### config.mk
export PLATFORM = ihp-sg13g2
export DESIGN_NAME = bitwise_pipe_unit
export DESIGN_NICKNAME = d
export VERILOG_FILES = /design/src/rtl/bitwise_pipe_unit.sv
export SDC_FILE = /design/constraint.sdc
export NUM_CORES = 1
export LEC_CHECK = 0
export CAP_MARGIN = 20
export CORE_ASPECT_RATIO = 0.5
export CORE_MARGIN = 30
export CORE_UTILIZATION = 60
export DETAILED_ROUTE_END_ITERATION = 12
export DONT_BUFFER_PORTS = 1
export PLACE_DENSITY_LB_ADDON = 0.2
export SLEW_MARGIN = 20
export SYNTH_ARGS = -nofsm -noshare
export SYNTH_HDL_FRONTEND = slang
export SYNTH_SLANG_ARGS = --single-unit
### constraint.sdc
create_clock -name clk_i -period 5.1 [get_ports clk_i]
set_input_delay 1.02 -clock clk_i [delete_from_list [all_inputs] [get_ports clk_i]]
set_output_delay 1.02 -clock clk_i [all_outputs]
set_load 0.05 [all_outputs]
### src/rtl/bitwise_pipe_unit.sv
// Multi-lane registered bitwise logic unit (AND/OR/XOR/XNOR) with per-lane parity
// and an accumulate mode that folds a burst of beats into a single result.
module bitwise_pipe_unit #(
  parameter int unsigned DATA_WIDTH = 32,
  parameter int unsigned LANES      = 4,
  parameter int unsigned OP_W       = 2
) (
  input  logic                        clk_i,
  input  logic                        rst_n_i,
  input  logic                        in_valid_i,
  output logic                        in_ready_o,
  input  logic [LANES*DATA_WIDTH-1:0] a_i,
  input  logic [LANES*DATA_WIDTH-1:0] b_i,
  input  logic [OP_W-1:0]             op_i,
  input  logic                        acc_i,
  input  logic                        last_i,
  output logic                        out_valid_o,
  input  logic                        out_ready_i,
  output logic [LANES*DATA_WIDTH-1:0] c_o,
  output logic [LANES-1:0]            parity_o,
  output logic                        acc_busy_o
);

  localparam int unsigned BUS_W = LANES * DATA_WIDTH;

  localparam logic [OP_W-1:0] OP_AND = OP_W'(0);
  localparam logic [OP_W-1:0] OP_OR  = OP_W'(1);
  localparam logic [OP_W-1:0] OP_XOR = OP_W'(2);

  logic [BUS_W-1:0] r_c;
  logic [LANES-1:0] r_par;
  logic             r_valid;
  logic             r_busy;
  logic [BUS_W-1:0] r_acc;
  logic [OP_W-1:0]  r_lop;

  logic             w_accept;
  logic             w_produce;
  logic             w_in_burst;
  logic [OP_W-1:0]  w_op;
  logic [BUS_W-1:0] w_r;
  logic [BUS_W-1:0] w_acc_next;
  logic [BUS_W-1:0] w_res;
  logic [LANES-1:0] w_par;

  // Every op is purely bitwise, so lanes never interact and the whole bus is processed at once.
  function automatic logic [BUS_W-1:0] bit_op(input logic [OP_W-1:0]  op,
                                              input logic [BUS_W-1:0] x,
                                              input logic [BUS_W-1:0] y);
    case (op)
      OP_AND:  bit_op = x & y;
      OP_OR:   bit_op = x | y;
      OP_XOR:  bit_op = x ^ y;
      default: bit_op = ~(x ^ y);
    endcase
  endfunction

  assign in_ready_o  = !r_valid || out_ready_i;
  assign out_valid_o = r_valid;
  assign c_o         = r_c;
  assign parity_o    = r_par;
  assign acc_busy_o  = r_busy;

  // Beat datapath: subsequent burst beats use the op latched on the first beat.
  always_comb begin
    w_accept   = in_valid_i && in_ready_o;
    w_in_burst = acc_i && r_busy;
    w_produce  = w_accept && (!acc_i || last_i);
    w_op       = w_in_burst ? r_lop : op_i;
    w_r        = bit_op(w_op, a_i, b_i);
    w_acc_next = bit_op(r_lop, r_acc, w_r);
    w_res      = w_in_burst ? w_acc_next : w_r;
    w_par      = '0;
    for (int unsigned k = 0; k < LANES; k++) begin
      w_par[k] = ^w_res[k*DATA_WIDTH +: DATA_WIDTH];
    end
  end

  always_ff @(posedge clk_i or negedge rst_n_i) begin
    if (!rst_n_i) begin
      r_c     <= '0;
      r_par   <= '0;
      r_valid <= 1'b0;
      r_busy  <= 1'b0;
      r_acc   <= '0;
      r_lop   <= '0;
    end else begin
      if (w_produce) begin
        r_c     <= w_res;
        r_par   <= w_par;
        r_valid <= 1'b1;
      end else if (out_ready_i) begin
        r_valid <= 1'b0;
      end
      // Elementwise beats leave burst state alone, even mid-burst.
      if (w_accept && acc_i) begin
        if (!r_busy) begin
          r_lop  <= op_i;
          r_acc  <= w_r;
          r_busy <= !last_i;
        end else if (last_i) begin
          r_acc  <= '0;
          r_busy <= 1'b0;
        end else begin
          r_acc  <= w_acc_next;
        end
      end
    end
  end

endmodule
==> results of run 1 <==
[kinds of logic (layout without fill, tap and decap cells)]
group                  Yosys count  in the layout  synth area share
buffers and inverters          860            800            0.1356
AO/OA/AOI/OAI                 1423           1423            0.2681
AND/OR/NAND/NOR               1949           1949            0.2785
XOR/XNOR                       125            125           0.02965
multiplexers                   259            259           0.07678
flip-flops                     264            264            0.2113
[path summary, 6_finish.rpt]
path                            from     endpoint  slack (ns)  cells past startpoint
max                            acc_i  parity_o[2]        0.87                     15
max reg2reg                 r_lop[1]  parity_o[2]        1.13                     14
min                        r_acc[88]    r_acc[88]        0.37                      2
max in group asynchronous    rst_n_i    r_acc[92]        3.91                      0
min in group asynchronous    rst_n_i      c_o[20]        0.92                      0
min reg2reg                r_acc[88]    r_acc[88]        0.37                      2
[per-stage QoR]
| stage | area [um^2] | hold slack, ns | total power (uW) | util |
|---|---|---|---|---|
| finish | 60390 | 0.3732 | 13610 | 0.6001 |
| global route | 60390 | 0.3827 | 14260 | 0.6001 |
| CTS | 60390 | 0.3665 | 13460 | 0.6001 |
| detailed placement | 58160 | 0.3555 | 11300 | 0.5780 |
| floorplan | 61200 | 0.3437 | 9870 | - |
| global placement | 58160 | 0.3506 | 11120 | 0.5780 |
[cell type report]
type                       instances  area share
inverter                         129     0.01163
timing repair buffer             622     0.07551
multi-input combinational       3756      0.6619
sequential                       264      0.2142
clock buffer                      49     0.03681
[worst max-delay path: stages]
cell	delay (ns)
and2_1	0.18
nand2_2	0.17
buf_8	0.12
buf_1	0.17
buf_1	0.19
a221oi_1	0.12
a221oi_1	0.81
mux2_1	0.31
nor4_1	0.35
xor2_1	0.22
xnor2_1	0.24
xnor2_1	0.15
xnor2_1	0.12
xnor2_1	0.11
o21ai_1	0.08
[routing by layer]
metal	vias to the layer above	wire length, um
Metal5	-	3456
Metal1	17240	-
Metal4	100	12560
Metal2	16960	75890
Metal3	2183	91490
[power by group through the flow]
stage | clock network [uW] | logic, uW | registers (uW)
global route | 2200 | 6680 | 5380
floorplan | 0 | 4940 | 4930
detailed placement | 0 | 5990 | 5320
global placement | 0 | 5810 | 5300
finish | 2160 | 6190 | 5270
CTS | 2130 | 6030 | 5300
[registers in the layout, summed over array words and instances (netlist names)]
register / count
parity_o: 4
r_acc: 128
r_lop: 2
c_o: 128
acc_busy_o: 1
out_valid_o: 1
[cell usage in the layout (no fill, tap or decap), drive strengths merged]
cell | synthesis | routed
nand3 | 193 | 193
inv | 129 | 129
and3 | 1 | 1
nand2b | 134 | 134
nand3b | 1 | 1
xnor2 | 109 | 109
nand2 | 15 | 15
mux2 | 259 | 259
and2 | 386 | 386
nor3 | 192 | 192
or2 | 64 | 64
o21ai | 391 | 391
nor2 | 832 | 832
nor2b | 3 | 3
xor2 | 16 | 16
buf | 731 | 671
dfrbpq | 264 | 264
a21o | 196 | 196
a21oi | 388 | 388
nor4 | 128 | 128
a221oi | 448 | 448
==> results.json, run 1 <==
{
  "clockBufferDepth": 3,
  "drt_first_iter_violations": 3210,
  "num_vias": 36490,
  "top_usage_layer": "Metal2",
  "relSlewSlack": 0.5802,
  "drcViolationCount": 0,
  "p_sw_frac": 0.4318,
  "die_y_um": 285.8,
  "netlist_instances": 4880,
  "ir_worst_vdd_mv": 7.408,
  "gr-usage-metal2": 0.3254,
  "clock_sinks": 264,
  "avgViaCountPerCell": 7.571,
  "cp.arrival_ns": 4.38,
  "antenna_found_initial": 0,
  "grt.metal4_usage": 0.006958,
  "synthTopCellsByCount": "nor2_1 (832), buf_1 (469), a221oi_1 (448)",
  "wire_per_inst_um": 38.05,
  "outcome": "completed",
  "portBuffers": 0,
  "dr.pass1.iters": 5,
  "yosysWarnings": 1,
  "end_kind": "flip-flop",
  "skew_ns": 0.007874,
  "grt-ovfl-total": 0,
  "coreArea_um2": 100600,
  "postCtsSetupBuffers": 0,
  "pre_cts_slack_ns": 0.6989,
  "crit_fanout": 7,
  "critPathLaunchType": "input pin",
  "p_int_uw": 7731,
  "clkPwrFrac": 0.158,
  "gr-usage-metal3": 0.2792,
  "start_util": 0.6082,
  "combPwrFrac": 0.455,
  "ys.flop_type": "dfrbpq_1",
  "tap_cells": 0,
  "layout.nets": 5079,
  "area_growth_pct": -1.334,
  "place_inst": 4771,
  "yosysTopAreaCellShare": 0.2113,
  "yosysSeqAreaShare": 0.2113,
  "n_antenna_cell": 0,
  "period_needed_ns": 4.232,
  "ys_seq_elements": 264,
  "holdCritPathClass": "reg -> reg",
  "cts_tree": "built",
  "clk_latency_ns": 0.28,
  "fmax_mhz": 236.3,
  "htreeDepth": 3,
  "ys_types": 28,
  "cts-hold-fix-buffers": 0,
  "drv_fanout": 0,
  "timing_worst_setup_path_type": "in -> reg",
  "seq_area_um2": 12930,
  "antenna_left": 0,
  "ios": 399,
  "path_clk_slew_ns": 0.03,
  "worst_pin_slew_ns": 1.053,
  "n_fill_cell": 5552,
  "crit_required_ns": 5.25,
  "rsz0062_at_grt": "false",
  "gp_congestion": 0.5976,
  "fin_crit_sh": 0.8299,
  "grt_pass1_wl_um": 263000,
  "cts_resized": 0,
  "setup_slack_ns": 0.8677,
  "multi_input_area_um2": 39970,
  "synth_most_common_cell": "nor2_1",
  "hold_viol": 0,
  "cts_buffers": 42,
  "p_leak_uw": 2.816,
  "rows": 59,
  "synth_area_per_cell_um2": 12.54,
  "wl_um": 183400,
  "dpl.hpwl_um": 147100,
  "slew_viol_final": 0,
  "syn-cell-area_um2": 61200,
  "cts-root-buf": "buf_16",
  "post_route_cells_drive_above_1_share": 0.04025,
  "die_w_um": 511.7,
  "grt_max_degree": 265,
  "fin_cells": 4820,
  "share_seq_of_total_power": 0.387,
  "timing.setup.tns_ns": 0,
  "grt_pass1_vias": 33290,
  "power.switching_uw": 5877,
  "track_usage": 0.1544,
  "dieArea_um2": 146300,
  "synth.area.top_cells": "dfrbpq_1 (21%), a221oi_1 (11%), nor2_1 (9.9%)",
  "synth_nets": 5144,
  "cap_viol_max_count": 0,
  "setup_viol_count_final": 0,
  "p_per_area_nw_per_um2": 225.4,
  "synth_area_leader_cell": "dfrbpq_1"
}
Power figures use the tool's default switching activity.
==> inputs of run 2 (changes only) <==
Clock period 5.1 ns to 4.1 ns, I/O delays scaled along.
==> run 2 against run 1 <==
Against the previous run:
- sequential power up 24%
- clock-buffer cell count did not move
- via count up 1.6%
- wire length grew 0.14%
- power increased by 26%
- clock power up 23%
- critical path depth rose by 2
- die area did not move
- clock skew down 0.0010 ns
- first-iteration DRC count grew 5.9%
- sequential share of layout area is 0.44 points lower
- combinational power up 29%
- critical path type is now reg -> reg
==> results.json, run 2 (synthesized netlist as in run 1, its figures left out) <==
{
  "hold_viol": 0,
  "startpoint": "acc_busy_o",
  "n_fill_cell": 5514,
  "drt_first_iter_violations": 3399,
  "p_sw_frac": 0.4323,
  "fin_crit_sh": 0.9380,
  "seq_area_um2": 12930,
  "combPwrFrac": 0.465,
  "wl_um": 183700,
  "timing.setup.tns_ns": 0,
  "ios": 399,
  "dpl.hpwl_um": 148500,
  "portBuffers": 0,
  "wire_per_inst_um": 36.97,
  "final_cell_mix": "nor2_1 (832), buf_1 (706), a221oi_1 (448)",
  "p_total_uw": 17140,
  "ir_worst_vdd_mv": 26.90,
  "multi_input_area_um2": 39970,
  "drv_fanout": 0,
  "track_usage": 0.1536,
  "crit_fanout": 8,
  "start_util": 0.6082,
  "power.switching_uw": 7410,
  "setup_slack_ns": 0.2542,
  "critPathLaunchType": "flip-flop",
  "outcome": "completed",
  "cts_tree": "built",
  "slew_viol_final": 0,
  "setup_viol_count_final": 0,
  "clkPwrFrac": 0.155,
  "rsz0062_at_grt": "false",
  "share_seq_of_total_power": 0.380,
  "dieArea_um2": 146300,
  "hp-start": "r_acc[88]",
  "tap_cells": 0,
  "relSlewSlack": 0.7029,
  "end_kind": "flip-flop",
  "area_growth_pct": 0.7471,
  "postCtsSetupBuffers": 0,
  "timing_worst_setup_path_type": "reg -> reg",
  "cts-root-buf": "buf_16",
  "pre_cts_slack_ns": 0.1850,
  "coreArea_um2": 100600,
  "skew_ns": 0.006827,
  "p_per_area_nw_per_um2": 278.0,
  "grt-ovfl-total": 0,
  "p_int_uw": 9730,
  "period_needed_ns": 3.846,
  "drcViolationCount": 0,
  "post_route_cells_drive_above_1_share": 0.04832,
  "cts_buffers": 42,
  "cpLargestDelayFamily": "buffers and inverters",
  "worst_pin_slew_ns": 0.7450,
  "slowest_delay_ns": 0.57,
  "rr_startpoint": "acc_busy_o",
  "grt_max_degree": 265,
  "crit_chain": "buf_1 -> nand2_2 -> mux2_1 -> buf_1 -> buf_1 -> buf_1 -> a21o_1 -> a221oi_1 -> buf_1 -> mux2_1 -> a221oi_1 -> xnor2_1 -> xnor2_1 -> xnor2_1 -> xnor2_1 -> xnor2_1 -> o21ai_1",
  "layout.nets": 5226,
  "grt_pass1_vias": 33530,
  "n_antenna_cell": 0,
  "cap_viol_max_count": 0,
  "gp_congestion": 0.6046,
  "fmax_mhz": 260.0,
  "antenna_found_initial": 1,
  "clk_latency_ns": 0.28,
  "rows": 59,
  "crit_path_top_delay_cell": "a221oi_1",
  "p_leak_uw": 2.740,
  "antenna_left": 0,
  "path_clk_slew_ns": 0.03,
  "clockBufferDepth": 3,
  "grt_pass1_wl_um": 263100,
  "final_common_cell": "nor2_1",
  "die_w_um": 511.7,
  "cts-hold-fix-buffers": 0,
  "holdCritPathClass": "reg -> reg",
  "avgViaCountPerCell": 7.463,
  "critPathBufInv": 5,
  "num_vias": 37070,
  "die_y_um": 285.8,
  "clock_sinks": 264,
  "crit_required_ns": 4.26,
  "dr.pass1.iters": 5,
  "cts_resized": 0,
  "cp.arrival_ns": 4.00,
  "htreeDepth": 3
}
[run 2: cell count changes in the layout (fill, tap and decap cells not counted), sizes merged]
cell and delta:
buf +147
[run 2: cell type report]
cell class | instances | area share
repair buffers | 769 | 0.09460
flip-flops and latches | 264 | 0.2097
clock buffers | 49 | 0.03605
inverters | 129 | 0.01139
multi-input cells | 3756 | 0.6482
[run 2: metrics by stage]
step	cell area (um^2)	utilization	hold slack, ns	cells
floorplan	61200	-	0.3437	4880
global placement	59440	0.5907	0.3480	4918
detailed placement	59440	0.5907	0.3550	4918
CTS	61660	0.6128	0.3627	4967
global route	61660	0.6128	0.4024	4967
finish	61660	0.6128	0.3674	4967
[run 2: worst min-delay path: stages (launching register included)]
cell,delay (ns)
dfrbpq_1,0.23
nand2_1,0.06
o21ai_1,0.04
[run 2: final timing paths]
kind | endpoint | slack, ns | cells after the start
max in group asynchronous | r_acc[103] | 3.07 | 0
worst max register to register | parity_o[1] | 0.25 | 17
worst min-delay path | r_acc[88] | 0.37 | 2
worst max-delay path | parity_o[1] | 0.25 | 17
worst min register to register | r_acc[88] | 0.37 | 2
min in group asynchronous | c_o[21] | 0.71 | 0
[run 2: routing by layer]
layer / GRT usage / routed length [um]
Metal2: 0.3358 / 78610
Metal3: 0.2726 / 89830
Metal4: 0.006615 / 12970
Metal5: 0.005203 / 2244
[run 2: power groups by stage]
| stage | combinational [uW] | sequential (uW) | clock [uW] |
|---|---|---|---|
| after global routing | 8580 | 6660 | 2730 |
| final | 7960 | 6520 | 2660 |
| after global placement | 7440 | 6560 | 0 |
| after detailed placement | 7700 | 6590 | 0 |
| after CTS | 7750 | 6570 | 2630 |
| after floorplan | 6150 | 6130 | 0 |
